--- src/rtl/my_pkg.sv ---
// Shared types for the RV hazard unit: forwarding selects and MD tracker states.
package my_pkg;

  typedef enum logic [1:0] {
    FWD_RF = 2'b00,
    FWD_MD = 2'b01,
    FWD_W  = 2'b10,
    FWD_M  = 2'b11
  } fwd_sel_t;

  typedef enum logic {
    MD_IDLE = 1'b0,
    MD_BUSY = 1'b1
  } md_state_t;

  // Wide enough for MD_LAT up to 15.
  localparam int unsigned MD_CNT_W = 4;

endpackage

--- src/rtl/rv_md_tracker.sv ---
// Multi-cycle (MUL/DIV) occupancy tracker: IDLE/BUSY FSM, latency down-counter,
// destination latch and a one-cycle writeback pulse.
module rv_md_tracker
  import my_pkg::*;
#(
  parameter int unsigned REG_AW = 5,
  parameter int unsigned MD_LAT = 4
) (
  input  logic              clk,
  input  logic              rst,
  input  logic              start_i,
  input  logic [REG_AW-1:0] rd_i,
  output logic              busy_o,
  output logic              wb_o,
  output logic [REG_AW-1:0] md_rd_o
);

  md_state_t           state_q;
  logic [MD_CNT_W-1:0] cnt_q;
  logic                wb_q;
  logic [REG_AW-1:0]   rd_q;

  // The counter reaches 0 on the edge that leaves BUSY, so md_wb is a registered
  // pulse in the first IDLE cycle; an op issued in cycle c writes back in c+MD_LAT.
  always_ff @(posedge clk or posedge rst) begin
    if (rst) begin
      state_q <= MD_IDLE;
      cnt_q   <= '0;
      wb_q    <= 1'b0;
      rd_q    <= '0;
    end else begin
      wb_q <= 1'b0;
      case (state_q)
        MD_IDLE: begin
          if (start_i) begin
            state_q <= MD_BUSY;
            cnt_q   <= MD_CNT_W'(MD_LAT - 1);
            rd_q    <= rd_i;
          end
        end
        MD_BUSY: begin
          cnt_q <= cnt_q - 1'b1;
          if (cnt_q == MD_CNT_W'(1)) begin
            state_q <= MD_IDLE;
            wb_q    <= 1'b1;
          end
        end
        default: state_q <= MD_IDLE;
      endcase
    end
  end

  assign busy_o  = (state_q == MD_BUSY);
  assign wb_o    = wb_q;
  assign md_rd_o = rd_q;

endmodule

--- src/rtl/rv_hazard_control_mc.sv ---
// Hazard control: forwarding selects plus load-use, branch and multi-cycle stall/flush.
// Optional macro RV_MD_SCOREBOARD_EN: while MD is busy, stall only dependent decode ops.
module rv_hazard_control_mc
  import my_pkg::*;
#(
  parameter int unsigned REG_AW = 5,
  parameter int unsigned MD_LAT = 4
) (
  input  logic              clk,
  input  logic              rst,
  input  logic [REG_AW-1:0] rs1D,
  input  logic [REG_AW-1:0] rs2D,
  input  logic [REG_AW-1:0] rs1E,
  input  logic [REG_AW-1:0] rs2E,
  input  logic [REG_AW-1:0] rdE,
  input  logic [REG_AW-1:0] rdM,
  input  logic [REG_AW-1:0] rdW,
  input  logic              mem_to_regE,
  input  logic              reg_writeM,
  input  logic              reg_writeW,
  input  logic              br_taken,
  input  logic              md_startE,
  output fwd_sel_t          forward_rs1E,
  output fwd_sel_t          forward_rs2E,
  output logic              stallF,
  output logic              stallD,
  output logic              stallE,
  output logic              flushD,
  output logic              flushE,
  output logic              md_busy,
  output logic              md_wb
);

  logic [REG_AW-1:0] md_rd;
  logic              load_use;
  logic              stall_fd;
  logic              stall_e;
  logic              md_accept;

  rv_md_tracker #(
    .REG_AW (REG_AW),
    .MD_LAT (MD_LAT)
  ) u_md_tracker (
    .clk     (clk),
    .rst     (rst),
    .start_i (md_accept),
    .rd_i    (rdE),
    .busy_o  (md_busy),
    .wb_o    (md_wb),
    .md_rd_o (md_rd)
  );

  // x0 never forwards; a zero md_rd is therefore excluded implicitly.
  function automatic fwd_sel_t fwd_sel(input logic [REG_AW-1:0] rs);
    if (rs == '0)                    return FWD_RF;
    if (md_wb && (rs == md_rd))      return FWD_MD;
    if (reg_writeM && (rs == rdM))   return FWD_M;
    if (reg_writeW && (rs == rdW))   return FWD_W;
    return FWD_RF;
  endfunction

  always_comb begin
    load_use = mem_to_regE && (rdE != '0) && ((rdE == rs1D) || (rdE == rs2D));
`ifdef RV_MD_SCOREBOARD_EN
    stall_e  = md_busy && md_startE;
    stall_fd = load_use || stall_e ||
               (md_busy && (md_rd != '0) && ((rs1D == md_rd) || (rs2D == md_rd)));
`else
    stall_e  = md_busy;
    stall_fd = load_use || md_busy;
`endif
    forward_rs1E = FWD_RF;
    forward_rs2E = FWD_RF;
    stallF       = 1'b0;
    stallD       = 1'b0;
    stallE       = 1'b0;
    flushD       = 1'b0;
    flushE       = 1'b0;
    if (!rst) begin
      forward_rs1E = fwd_sel(rs1E);
      forward_rs2E = fwd_sel(rs2E);
      if (br_taken) begin
        flushD = 1'b1;
        flushE = 1'b1;
      end else begin
        stallF = stall_fd;
        stallD = stall_fd;
        stallE = stall_e;
        flushE = load_use;
      end
    end
  end

  // A branch squashes the E-stage op, so it must not start the MD unit.
  assign md_accept = md_startE && !stallE && !br_taken;

endmodule

--- config.mk ---
export PLATFORM = asap7
export DESIGN_NAME = rv_hazard_control_mc
export DESIGN_NICKNAME = d
export VERILOG_FILES = /design/src/rtl/my_pkg.sv /design/src/rtl/rv_md_tracker.sv /design/src/rtl/rv_hazard_control_mc.sv
export SDC_FILE = /design/constraint.sdc
export NUM_CORES = 1
export LEC_CHECK = 0
export BUFFER_PORTS_ARGS = -buffer_cell BUFx3_ASAP7_75t_R
export CELL_PAD_IN_SITES_DETAIL_PLACEMENT = 1
export CELL_PAD_IN_SITES_GLOBAL_PLACEMENT = 1
export CORE_MARGIN = 1.2
export CORE_UTILIZATION = 42
export CORNER = WC
export DETAILED_ROUTE_END_ITERATION = 6
export GPL_ROUTABILITY_DRIVEN = 1
export PLACE_DENSITY_LB_ADDON = 0.1
export RECOVER_POWER = 100
export REMOVE_ABC_BUFFERS = 1
export SYNTH_ARGS = -nofsm -noshare
export SYNTH_HDL_FRONTEND = slang
export SYNTH_HIERARCHICAL = 1
export SYNTH_MINIMUM_KEEP_SIZE = 0
export SYNTH_SLANG_ARGS = --single-unit
--- constraint.sdc ---
# times in ps, capacitances in fF
create_clock -name clk -period 558 [get_ports clk]
set_input_delay 27.9 -clock clk [delete_from_list [all_inputs] [get_ports clk]]
set_output_delay 27.9 -clock clk [all_outputs]
set_load 1 [all_outputs]
==> results of run 1 <==
-- cells by family after synthesis --
kind of cell / count (synthesis)
other cells: 1
xor+xnor: 35
buf+inv: 25
compound gates: 32
flops: 11
simple gates: 32
-- flip-flops by register name (all words and copies together), names as in the netlist --
| name | flops |
|---|---|
| u_md_tracker/md_rd_o | 5 |
| u_md_tracker/busy_o | 1 |
| u_md_tracker/cnt_q | 4 |
| u_md_tracker/wb_o | 1 |
-- cell usage after synthesis --
master / instances / area share, %
XNOR2x1_ASAP7_75t_R: 5 / 4.7
BUFx2_ASAP7_75t_R: 2 / 0.78
AO21x1_ASAP7_75t_R: 3 / 1.4
OA221x2_ASAP7_75t_R: 1 / 1.3
AOI21x1_ASAP7_75t_R: 4 / 2.5
NOR2x1_ASAP7_75t_R: 1 / 0.47
AOI211x1_ASAP7_75t_R: 1 / 0.94
XNOR2x2_ASAP7_75t_R: 24 / 21
TIEHIx1_ASAP7_75t_R: 1 / 0.23
XOR2x2_ASAP7_75t_R: 6 / 5.2
AND4x2_ASAP7_75t_R: 1 / 0.63
OR5x1_ASAP7_75t_R: 2 / 1.3
INVx11_ASAP7_75t_R: 1 / 1.0
BUFx12f_ASAP7_75t_R: 1 / 1.4
AND5x1_ASAP7_75t_R: 3 / 1.9
DFFASRHQNx1_ASAP7_75t_R: 11 / 22
BUFx6f_ASAP7_75t_R: 1 / 0.78
AND4x1_ASAP7_75t_R: 3 / 1.6
AO21x2_ASAP7_75t_R: 2 / 1.1
NAND2x1_ASAP7_75t_R: 9 / 4.2
AND3x1_ASAP7_75t_R: 2 / 0.94
OR4x1_ASAP7_75t_R: 2 / 1.1
OA222x2_ASAP7_75t_R: 1 / 0.94
AOI22x1_ASAP7_75t_R: 2 / 1.6
INVx1_ASAP7_75t_R: 20 / 4.7
OA211x2_ASAP7_75t_R: 6 / 3.8
AND5x2_ASAP7_75t_R: 1 / 1.6
OR3x1_ASAP7_75t_R: 1 / 0.47
AND2x2_ASAP7_75t_R: 5 / 2.3
NAND2x2_ASAP7_75t_R: 1 / 0.78
OAI21x1_ASAP7_75t_R: 1 / 0.63
OR5x2_ASAP7_75t_R: 1 / 0.70
OA21x2_ASAP7_75t_R: 11 / 6.0
-- power breakdown --
part           total, uW  internal [uW]  switching, uW
sequential          42.7           31.6           11.1
combinational       74.1           44.4           29.5
clock               16.5           10.1           6.33
total                133           86.1           46.9
-- worst max-delay path: stages (launching register included) --
cell                     delay, ps
DFFASRHQNx1_ASAP7_75t_R        168
INVx11_ASAP7_75t_R              27
INVx1_ASAP7_75t_R               18
OA211x2_ASAP7_75t_R             64
NAND2x1_ASAP7_75t_R             74
OA21x2_ASAP7_75t_R              59
-- layer usage --
metal  GRT usage (%)  wire [um]  share of wire [%]
M4             1.901         39                8.3
M6                 0          0                  0
M5             2.572         28                6.0
M2             12.57        148                 32
M3             17.95        252                 54
M7                 0          0                  0
-- area by class of cell --
class                   instances  share of cell area [%]
flip-flops and latches         11                   17.04
repair buffers                 52                   17.88
clock buffers                   4                   1.728
tie cells                      11                   1.967
well taps                      48                   5.721
multi-input cells              99                   51.31
inverters                      21                   4.350
-- final timing paths --
kind / from / end / slack [ps]
setup / recovery: u_md_tracker/busy_o$_DFF_PP0_ / u_md_tracker/md_rd_o[2]$_DFFE_PP0P_ / 118
hold / removal: rdE[4] / u_md_tracker/md_rd_o[4]$_DFFE_PP0P_ / 3
setup reg to reg: u_md_tracker/busy_o$_DFF_PP0_ / u_md_tracker/md_rd_o[2]$_DFFE_PP0P_ / 118
hold reg to reg: u_md_tracker/cnt_q[2]$_DFFE_PP0P_ / u_md_tracker/cnt_q[2]$_DFFE_PP0P_ / 93
max in group asynchronous: rst / u_md_tracker/md_rd_o[4]$_DFFE_PP0P_ / 514
min in group asynchronous: rst / u_md_tracker/cnt_q[2]$_DFFE_PP0P_ / 7
-- metrics by stage --
step	hold WS, ps	setup slack (ps)	cells	total power (uW)
6_report	3.213	118.1	246	133.3
5_1_grt	0.2884	104.3	246	138.9
4_1_cts	1.013	121.0	246	136.3
3_5_place_dp	73.79	143.2	242	119.8
3_3_place_gp	73.28	157.1	242	117.7
2_1_floorplan	35.54	167.0	142	101.4
==> run metrics, run 1 <==
run status finished, final reports clean; antenna cells 0; Detailed Route Iter0 Violations 11; worst IR drop on VDD 0.001307 V; setup-violating endpoint count in the final report 0; area of the multi-input gates 12.55 um2; Placeable Area 42.69 um2; storage element area 4.170 um2; depth of the worst register-to-register path 5; kind of capture point of the worst setup path flip-flop; critical path fanouts, max 10; Maximum Capacitance Violations 0; Vias/cell 6.004; post-synth cell types 33; count of buffers inserted at the top-level ports 52; final standard cell area without fillers 24.47 um2; syn avg cell area 0.1369 um2; final routed DRC violation total 0; main combinational cell family by area after synthesis XOR/XNOR gates; sequential-to-total area share from yosys stat 22.40%; total via count in the routed design 1477; row count 24; Post-CTS Setup Repair Bufs 0; via count of the first global-routing pass 1580; Required @ worst endpoint 590 ps; post-route fraction of the period consumed by the critical path 78.83%; instance count of the mapped netlist 136; post-cts resize count 0; clock root cell BUFx2_ASAP7_75t_R; clock slew seen by the registers of the worst setup and hold paths 34 ps; relative slew slack 40.98%; signal arrival time at the worst endpoint 472 ps; cell depth of the worst hold path 2; critical path startpoint category flip-flop; CTS H-tree depth 1; detailed-placement wirelength estimate 414.6 um; Tmin final 439.9 ps; synthesized-area fraction occupied by adder cells 0%; post-DR wirelength/cell 1.902 um; XOR/XNOR Fraction of Synth Area 30.54%; hold-fix buffers at CTS 0; number of warnings reported in the yosys synthesis log 33; global-route wire length before repair 742 um; Final Wtd Congestion 0.5968; CTS tree done; maximum achievable frequency 2273 MHz; area of the die 82.05 um2; flip-flop and latch count after synthesis 11; TritonCTS buffer count 3; Hold/Removal Path Class in -> reg; Static Leak 0.2613 uW; pin count of the biggest net entering global routing 12; summed negative setup slack over all endpoints 0 ps; Die X-Extent 9.058 um; most frequent standard cell in the layout excluding fill and tap cells BUFx3_ASAP7_75t_R; share of the synthesized area in compound gates (AO/OA/AOI/OAI) 20.13%; CP Class reg -> reg; post-synthesis share of cell area spent on and, or, nand and nor gates 18.01%; final hold vios 0; Initial DRT Pass Iterations 3; utilization of the core after routing 57.31%; slew of the pin with the lowest slew margin 188.9 ps; clock tree sinks 11; share of post-route cells with drive strength above 1 58.08%; global router's overall resource usage 7.338%; top library cells by usage in the layout, fill and taps aside BUFx3_ASAP7_75t_R (40), XNOR2x2_ASAP7_75t_R (24), INVx1_ASAP7_75t_R (20), BUFx2_ASAP7_75t_R (15); overflow left after global routing 0; RSZ-0062 raised after global routing false; Detail Route Antenna Nets 0; number of max-slew violations in the final report 0; starting utilization of the core area 43.61%; Worst-Skew Late Latency 59 ps; vertical die dimension 9.058 um; final layout net count 241; # fillers 341; maximum clock insertion buffer count 2; I/O pin count 53; worst-case clock skew 3.875 ps; Synth Cell Area 18.62 um2; Post-DP Area 24.45 um2; Power Density 5447 mW/mm2; total wire length 468 um; Area growth, synth to finish 31.40%
Note: power is estimated with default switching activity, not from simulation.
==> inputs of run 2 (changes only) <==
--- a/config.mk
+++ b/config.mk
@@ -9,7 +9,7 @@
 export CELL_PAD_IN_SITES_DETAIL_PLACEMENT = 1
 export CELL_PAD_IN_SITES_GLOBAL_PLACEMENT = 1
 export CORE_MARGIN = 1.2
-export CORE_UTILIZATION = 42
+export CORE_UTILIZATION = 35
 export CORNER = WC
 export DETAILED_ROUTE_END_ITERATION = 6
 export GPL_ROUTABILITY_DRIVEN = 1
==> constraint.sdc (replaced) <==
# times in ps, capacitances in fF
create_clock -name clk -period 380 [get_ports clk]
set_input_delay 19 -clock clk [delete_from_list [all_inputs] [get_ports clk]]
set_output_delay 19 -clock clk [all_outputs]
set_load 1 [all_outputs]
==> run 2 against run 1 <==
The flow now finishes with violations (setup timing). Combinational power rose by 66%. Sequential cell count is the same. Count of clock-buffer cells in the layout unchanged. Routed wire length fell by 3.8%. Register-to-register slack worse by 110 ps. Non-clock buffer count up 14. Largest power group unchanged.
==> run metrics, run 2 (same netlist as run 1, synthesis figures left out) <==
total placed cells including tap cells 247 (was 242); list of cells traversed by the critical path INVx2 > XNOR2x2 > OA211x2 > AND3x1 > OA21x2 > BUFx3 (was INVx11 > INVx1 > OA211x2 > NAND2x1 > OA21x2); kind of capture point of the worst setup path output port (was flip-flop); routed length on M3 203 um (was 252 um); global-route wire length before repair 718 um (was 742 um); maximum achievable frequency 2481 MHz; maximum clock insertion buffer count 2 (unchanged); RR Startpoint u_md_tracker/busy_o$_DFF_PP0_ (unchanged); post-route fraction of the period consumed by the critical path 106.1%; Hold/Removal Path Class in -> async (was in -> reg); setup slack on the worst flop-to-flop path 12 ps (was 118 ps); switching power total 72.59 uW (was 46.92 uW); Tmin final 403.1 ps; Worst-Skew Late Latency 61 ps (was 59 ps); setup-violating endpoint count in the final report 4 (was 0); clock root cell BUFx2_ASAP7_75t_R (unchanged); global router's overall resource usage 5.870% (was 7.338%); highest metal layer with signal wires M5 (unchanged); Final Non-Filler Cells 264 (was 246); Area growth, synth to finish 39.39% (was 31.40%); worst setup margin -23.10 ps (was 118.1 ps); critical path fanouts, max 2 (was 10); top library cells by usage in the layout, fill and taps aside BUFx3_ASAP7_75t_R (45), XNOR2x2_ASAP7_75t_R (24), BUFx2_ASAP7_75t_R (24), INVx1_ASAP7_75t_R (17) (was BUFx3_ASAP7_75t_R (40), XNOR2x2_ASAP7_75t_R (24), INVx1_ASAP7_75t_R (20), BUFx2_ASAP7_75t_R (15)); depth of the worst register-to-register path 5 (unchanged); final layout net count 255 (was 241); worst-case clock skew 4.067 ps (was 3.875 ps); Static Leak 0.2832 uW (was 0.2613 uW); Die X-Extent 9.693 um (was 9.058 um); vertical die dimension 9.693 um (was 9.058 um); I/O pin count 53 (unchanged); clock network fraction of total power 11.7% (was 12.4%); Post-DP Area 24.64 um2 (was 24.45 um2); post-DR wirelength/cell 1.705 um (was 1.902 um); detailed-placement wirelength estimate 392.7 um (was 414.6 um); Placeable Area 50.80 um2 (was 42.69 um2); CTS H-tree depth 1 (unchanged); delay-heaviest family, CP flip-flops (unchanged); signal arrival time at the worst endpoint 384 ps (was 472 ps); final standard cell area without fillers 25.95 um2 (was 24.47 um2); utilization of the core after routing 51.09% (was 57.31%); Maximum Capacitance Violations 0 (unchanged); Required @ worst endpoint 361 ps (was 590 ps); via count of the first global-routing pass 1503 (was 1580); TritonCTS buffer count 3 (unchanged); total via count in the routed design 1473 (was 1477); number of max-slew violations in the final report 0 (unchanged); Power Density 8008 mW/mm2 (was 5447 mW/mm2); clock tree sinks 11 (unchanged); starting utilization of the core area 36.65% (was 43.61%); Internal Pwr Total 134.9 uW (was 86.09 uW); clock slew seen by the registers of the worst setup and hold paths 33 ps (was 34 ps); switching share of total power 34.93% (was 35.21%); routed length on M2 181 um (was 148 um); pin count of the biggest net entering global routing 12 (unchanged); Vias/cell 5.580 (was 6.004); total length of routed M4 wires 41 um (was 39 um); worst IR drop on VDD 0.001804 V (was 0.001307 V); critical path startpoint category flip-flop (unchanged); worst path buffer plus inverter count 2 (unchanged); number of flip-flops under the largest register name 5 (unchanged); final hold vios 0 (unchanged); run status complete, but fails checks (was finished, final reports clean); worst reg2reg endpoint u_md_tracker/md_rd_o[2]$_DFFE_PP0P_ (unchanged); Detail Route Antenna Nets 0 (unchanged); violations in the final reports setup timing; Final Wtd Congestion 0.5361 (was 0.5968); Critical-path top delay cell DFFASRHQNx1_ASAP7_75t_R (unchanged); beginning of the critical path u_md_tracker/md_rd_o[4]$_DFFE_PP0P_ (was u_md_tracker/busy_o$_DFF_PP0_); sequential power share 29.0% (was 32.0%); setup slack at placement 15.47 ps (was 143.2 ps); row count 26 (was 24); Largest stage delay, worst path 103 ps (was 168 ps); slew of the pin with the lowest slew margin 137.3 ps (was 188.9 ps); # fillers 364 (was 341); Initial DRT Pass Iterations 2 (was 3); area of the die 93.95 um2 (was 82.05 um2); most frequent standard cell in the layout excluding fill and tap cells BUFx3_ASAP7_75t_R (unchanged); count of buffers inserted at the top-level ports 52 (unchanged); Detailed Route Iter0 Violations 9 (was 11); CTS tree done (unchanged); total wire length 450 um (was 468 um); Combinational Power Share 59.3% (was 55.6%); relative slew slack 57.08% (was 40.98%); share of post-route cells with drive strength above 1 63.21% (was 58.08%); final routed DRC violation total 0 (unchanged); RSZ-0062 raised after global routing true (was false); CP Class reg -> out (was reg -> reg); antenna cells 0 (unchanged); total power 207.8 uW (was 133.3 uW); overflow left after global routing 0 (unchanged)
[run 2: worst reg2reg max path, stage by stage, from the launching register on]
cell	delay, ps
DFFASRHQNx1_ASAP7_75t_R	139
INVx11_ASAP7_75t_R	24
INVx1_ASAP7_75t_R	15
OA211x2_ASAP7_75t_R	66
NAND2x2_ASAP7_75t_R	50
OA21x2_ASAP7_75t_R	47
[run 2: routing by layer]
metal,global-route usage [%],vias up
M1,-,598
M2,12.30,771
M3,11.07,80
M4,2.724,24
M5,2.610,0
M6,0,0
M7,0,-
[run 2: layout make-up]
cell class	instances	area, um2	share of cell area (%)
Timing Repair Buffer	66	5.468	21.07
Tap cell	52	1.516	5.843
Multi-Input combinational cell	99	12.79	49.27
Tie cell	11	0.4811	1.854
Sequential cell	11	4.170	16.07
Inverter	21	1.108	4.270
Clock buffer	4	0.4228	1.629
[run 2: worst max path at each step]
stage,endpoint,slack (ps),cells past startpoint
after floorplan,u_md_tracker/md_rd_o[0]$_DFFE_PP0P_,-11,5
after global placement,u_md_tracker/md_rd_o[3]$_DFFE_PP0P_,22,5
after detailed placement,u_md_tracker/md_rd_o[4]$_DFFE_PP0P_,15,5
after CTS,forward_rs1E[0],-25,6
after global routing,forward_rs1E[0],-40,6
final,forward_rs1E[0],-23,6
[run 2: metrics by stage]
step                setup TNS [ps]  hold WS, ps
finish                      -60.01        15.60
global route                -134.8        13.62
CTS                         -70.41        16.93
detailed placement               0        64.63
global placement                 0        64.15
floorplan                   -54.85        26.64
[run 2: power by group through the flow]
stage | Combinational, uW | Clock, uW | Sequential [uW]
floorplan | 86.8 | 0 | 62.1
global placement | 111 | 0 | 61.4
detailed placement | 113 | 0 | 61.6
CTS | 122 | 24.5 | 60.3
global route | 130 | 26.2 | 61.5
finish | 123 | 24.2 | 60.3
[run 2: what timing repair did]
action                                  in CTS  in global routing
endpoints found under the setup margin       4                  4
hold buffers                                 6                  0
pin swaps                                    3                  4
setup buffers                                5                  2
endpoints found under the hold margin       16                  0
resized for setup                            2                  1
==> inputs of run 3 (changes only) <==
--- a/config.mk
+++ b/config.mk
@@ -9,7 +9,7 @@
 export CELL_PAD_IN_SITES_DETAIL_PLACEMENT = 1
 export CELL_PAD_IN_SITES_GLOBAL_PLACEMENT = 1
 export CORE_MARGIN = 1.2
-export CORE_UTILIZATION = 35
+export CORE_UTILIZATION = 34
 export CORNER = WC
 export DETAILED_ROUTE_END_ITERATION = 6
 export GPL_ROUTABILITY_DRIVEN = 1
@@ -18,6 +18,4 @@
 export REMOVE_ABC_BUFFERS = 1
 export SYNTH_ARGS = -nofsm -noshare
 export SYNTH_HDL_FRONTEND = slang
-export SYNTH_HIERARCHICAL = 1
-export SYNTH_MINIMUM_KEEP_SIZE = 0
 export SYNTH_SLANG_ARGS = --single-unit
==> run 3 against run 2 <==
Highest routed layer unchanged. Utilization is 1.1 points higher. Total power decreased by 11%. Critical path type unchanged. Register-to-register slack better by 51 ps. Setup slack worse by 20 ps. Sequential power fell by 2%. Count of clock-buffer cells in the layout is the same. Critical endpoint is now forward_rs2E[1]. The run still ends with setup timing unresolved.
==> run metrics, run 3 <==
sequential-to-total area share from yosys stat 23.89% (was 22.40%); kind of capture point of the worst setup path output port (unchanged); total placed cells including tap cells 238 (was 247); final standard cell area without fillers 24.93 um2 (was 25.95 um2); number of flip-flops under the largest register name 5 (unchanged); post-synthesis share of cell area spent on and, or, nand and nor gates 20.80% (was 18.01%); async set-or-reset flop fraction in the synthesized netlist 100.0% (unchanged); global-route wire length before repair 738 um (was 718 um); instance count of the mapped netlist 128 (was 136); cell types with the largest area share after synthesis DFFASRHQNx1_ASAP7_75t_R (24%), XNOR2x2_ASAP7_75t_R (24%), OA21x2_ASAP7_75t_R (5.3%) (was DFFASRHQNx1_ASAP7_75t_R (22%), XNOR2x2_ASAP7_75t_R (21%), OA21x2_ASAP7_75t_R (6.0%)); antenna cells 0 (unchanged); number of warnings reported in the yosys synthesis log 1 (was 33); Power Density 7447 mW/mm2 (was 8008 mW/mm2); RSZ-0062 raised after global routing true (unchanged); maximum clock insertion buffer count 2 (unchanged); total power 185.7 uW (was 207.8 uW); number of max-slew violations in the final report 0 (unchanged); post-DR wirelength/cell 1.824 um (was 1.705 um); beginning of the critical path u_md_tracker.md_rd_o[3]$_DFFE_PP0P_ (was u_md_tracker/md_rd_o[4]$_DFFE_PP0P_); ys flop type DFFASRHQNx1_ASAP7_75t_R (unchanged); Post-synth top cells XNOR2x2_ASAP7_75t_R (26), DFFASRHQNx1_ASAP7_75t_R (11), INVx1_ASAP7_75t_R (11), OA21x2_ASAP7_75t_R (9), NAND2x1_ASAP7_75t_R (7) (was XNOR2x2_ASAP7_75t_R (24), INVx1_ASAP7_75t_R (20), DFFASRHQNx1_ASAP7_75t_R (11), OA21x2_ASAP7_75t_R (11), NAND2x1_ASAP7_75t_R (9)); Detailed Route Iter0 Violations 37 (was 9); Synth Cell Area 17.45 um2 (was 18.62 um2); critical path startpoint category flip-flop (unchanged); maximum achievable frequency 2365 MHz (was 2481 MHz); routed length on M2 166 um (was 181 um); Tmin final 422.8 ps (was 403.1 ps); total wire length 467 um (was 450 um); final routed DRC violation total 0 (unchanged); routed length on M3 217 um (was 203 um); clock tree sinks 11 (unchanged); syn avg cell area 0.1363 um2 (was 0.1369 um2); critical path fanouts, max 2 (unchanged); depth of the worst register-to-register path 4 (was 5); overflow left after global routing 0 (unchanged); share of post-route cells with drive strength above 1 60.19% (was 63.21%); most frequent standard cell in the layout excluding fill and tap cells BUFx3_ASAP7_75t_R (unchanged); post-route fraction of the period consumed by the critical path 111.3% (was 106.1%); clock slew seen by the registers of the worst setup and hold paths 34 ps (was 33 ps); worst reg2reg endpoint u_md_tracker.md_rd_o[1]$_DFFE_PP0P_ (was u_md_tracker/md_rd_o[2]$_DFFE_PP0P_); CTS tree done (unchanged); worst IR drop on VDD 0.001968 V (was 0.001804 V); library cell with the highest instance count after synthesis XNOR2x2_ASAP7_75t_R (unchanged); Required @ worst endpoint 361 ps (about the same); CP Class reg -> out (unchanged); total length of routed M4 wires 27 um (was 41 um); Final Wtd Congestion 0.5645 (was 0.5361); capture point of the critical path forward_rs2E[1] (was forward_rs1E[0]); Maximum Capacitance Violations 0 (unchanged); vertical die dimension 9.564 um (was 9.693 um); CTS H-tree depth 1 (unchanged); Die X-Extent 9.564 um (was 9.693 um); Placeable Area 47.75 um2 (was 50.80 um2); final layout net count 249 (was 255); TritonCTS buffer count 3 (unchanged); setup-violating endpoint count in the final report 4 (unchanged); RR Startpoint u_md_tracker.busy_o$_DFF_PP0_ (was u_md_tracker/busy_o$_DFF_PP0_); detailed-placement wirelength estimate 395.1 um (was 392.7 um); Worst-Skew Late Latency 60 ps (was 61 ps); via count of the first global-routing pass 1620 (was 1503); Hold Path Origin br_taken; pin count of the biggest net entering global routing 11 (was 12); run status complete, but fails checks (unchanged); post-synth cell types 28 (was 33); cell type with the largest total area after synthesis DFFASRHQNx1_ASAP7_75t_R (unchanged); starting utilization of the core area 36.55% (was 36.65%); relative slew slack 58.67% (was 57.08%); setup slack on the worst flop-to-flop path 63 ps (was 12 ps); Initial DRT Pass Iterations 2 (unchanged); share of the synthesized area in compound gates (AO/OA/AOI/OAI) 18.30% (was 20.13%); total via count in the routed design 1541 (was 1473); global router's overall resource usage 6.468% (was 5.870%); signal arrival time at the worst endpoint 404 ps (was 384 ps); area of the die 91.47 um2 (was 93.95 um2); synthesized-area fraction occupied by adder cells 0% (unchanged); final hold vios 0 (unchanged); storage element area 4.170 um2 (unchanged); worst-case clock skew 4.190 ps (was 4.067 ps); setup slack at placement 5.403 ps (was 15.47 ps); top library cells by usage in the layout, fill and taps aside BUFx3_ASAP7_75t_R (50), XNOR2x2_ASAP7_75t_R (26), BUFx2_ASAP7_75t_R (24), INVx1_ASAP7_75t_R (12) (was BUFx3_ASAP7_75t_R (45), XNOR2x2_ASAP7_75t_R (24), BUFx2_ASAP7_75t_R (24), INVx1_ASAP7_75t_R (17)); XOR/XNOR Fraction of Synth Area 30.66% (was 30.54%); clock root cell BUFx2_ASAP7_75t_R (unchanged); Detail Route Antenna Nets 0 (unchanged); Synth top area share 23.89% (was 22.40%); count of buffers inserted at the top-level ports 52 (unchanged); row count 25 (was 26); Final Non-Filler Cells 256 (was 264); worst setup margin -42.79 ps (was -23.10 ps); Hold/Removal Path Class in -> reg (was in -> async); Post-DP Area 23.66 um2 (was 24.64 um2); area of the multi-input gates 12.17 um2 (was 12.79 um2); flip-flop and latch count after synthesis 11 (unchanged); # fillers 359 (was 364); violations in the final reports setup timing (unchanged); I/O pin count 53 (unchanged); Vias/cell 6.020 (was 5.580); main combinational cell family by area after synthesis XOR/XNOR gates (unchanged); Area growth, synth to finish 42.86% (was 39.39%); Static Leak 0.2713 uW (was 0.2832 uW); slew of the pin with the lowest slew margin 132.3 ps (was 137.3 ps)
[run 3: cell count changes after synthesis, sizes merged, moves of 2 or more]
| cell | previous run | this run |
|---|---|---|
| INV | 21 | 12 |
| NOR2 | 1 | 5 |
| AND3 | 2 | 5 |
| NAND2 | 10 | 7 |
| OR3 | 1 | 4 |
| XOR2 | 6 | 3 |
| AOI21 | 4 | 2 |
| BUF | 4 | 6 |
| OA21 | 11 | 9 |
| OR5 | 3 | 1 |
[run 3: kinds of logic (layout without fill, tap and decap cells)]
logic type             count (synthesis)  in the layout
XOR/XNOR                              33             33
AND/OR/NAND/NOR                       38             38
other                                  1             11
buffers and inverters                 18             86
flip-flops                            11             11
AO/OA/AOI/OAI                         27             27
[run 3: worst max-delay path, cell delays in order, from the launching register on]
cell                     delay, ps
DFFASRHQNx1_ASAP7_75t_R        107
XNOR2x1_ASAP7_75t_R             40
OR4x1_ASAP7_75t_R               61
OR3x1_ASAP7_75t_R               51
OA211x2_ASAP7_75t_R             56
BUFx3_ASAP7_75t_R               29
[run 3: repair_timing]
action | 4_1_cts | 5_1_grt
endpoints found under the hold margin | 10 | 0
resized for setup | 1 | 0
pin swaps | 8 | 5
cloned | 0 | 0
hold buffers | 6 | 0
setup buffers | 8 | 0
setup endpoints to repair | 4 | 4
[run 3: layer usage]
metal / global-route usage, % / up-vias / part of all wire (%)
M3: 12.82 / 84 / 46
M4: 1.781 / 52 / 5.8
M6: 0 / 0 / 0
M1: - / 582 / -
M2: 12.71 / 823 / 36
M5: 4.226 / 0 / 12
M7: 0 / - / 0
[run 3: cell type report]
type	instances	area share, %
Multi-Input combinational cell	98	48.83
Inverter	12	2.105
Tie cell	11	1.930
Tap cell	50	5.848
Sequential cell	11	16.73
Timing Repair Buffer	70	23.39
Clock buffer	4	1.170
[run 3: power breakdown]
part           switching (uW)  leakage [uW]  internal, uW
registers                12.4        0.0279          46.9
clock network            9.19       0.00377          8.29
logic                    42.7         0.240          65.9
[run 3: worst min-delay path by stage]
stage	depth (start not counted)	endpoint	slack, ps
6_report	3	u_md_tracker.busy_o$_DFF_PP0_	9
5_1_grt	3	u_md_tracker.busy_o$_DFF_PP0_	6
2_1_floorplan	1	u_md_tracker.md_rd_o[3]$_DFFE_PP0P_	34
3_5_place_dp	2	u_md_tracker.wb_o$_DFF_PP0_	59
3_3_place_gp	2	u_md_tracker.cnt_q[2]$_DFFE_PP0P_	58
4_1_cts	3	u_md_tracker.busy_o$_DFF_PP0_	7
[run 3: per-stage QoR]
stage	setup TNS, ps	hold slack (ps)	utilization [%]
after CTS	-165.9	7.439	52.46
after global routing	-206.6	6.254	52.21
after global placement	0	57.86	49.56
final	-152.3	8.687	52.21
after floorplan	0	33.85	-
after detailed placement	0	59.32	49.56
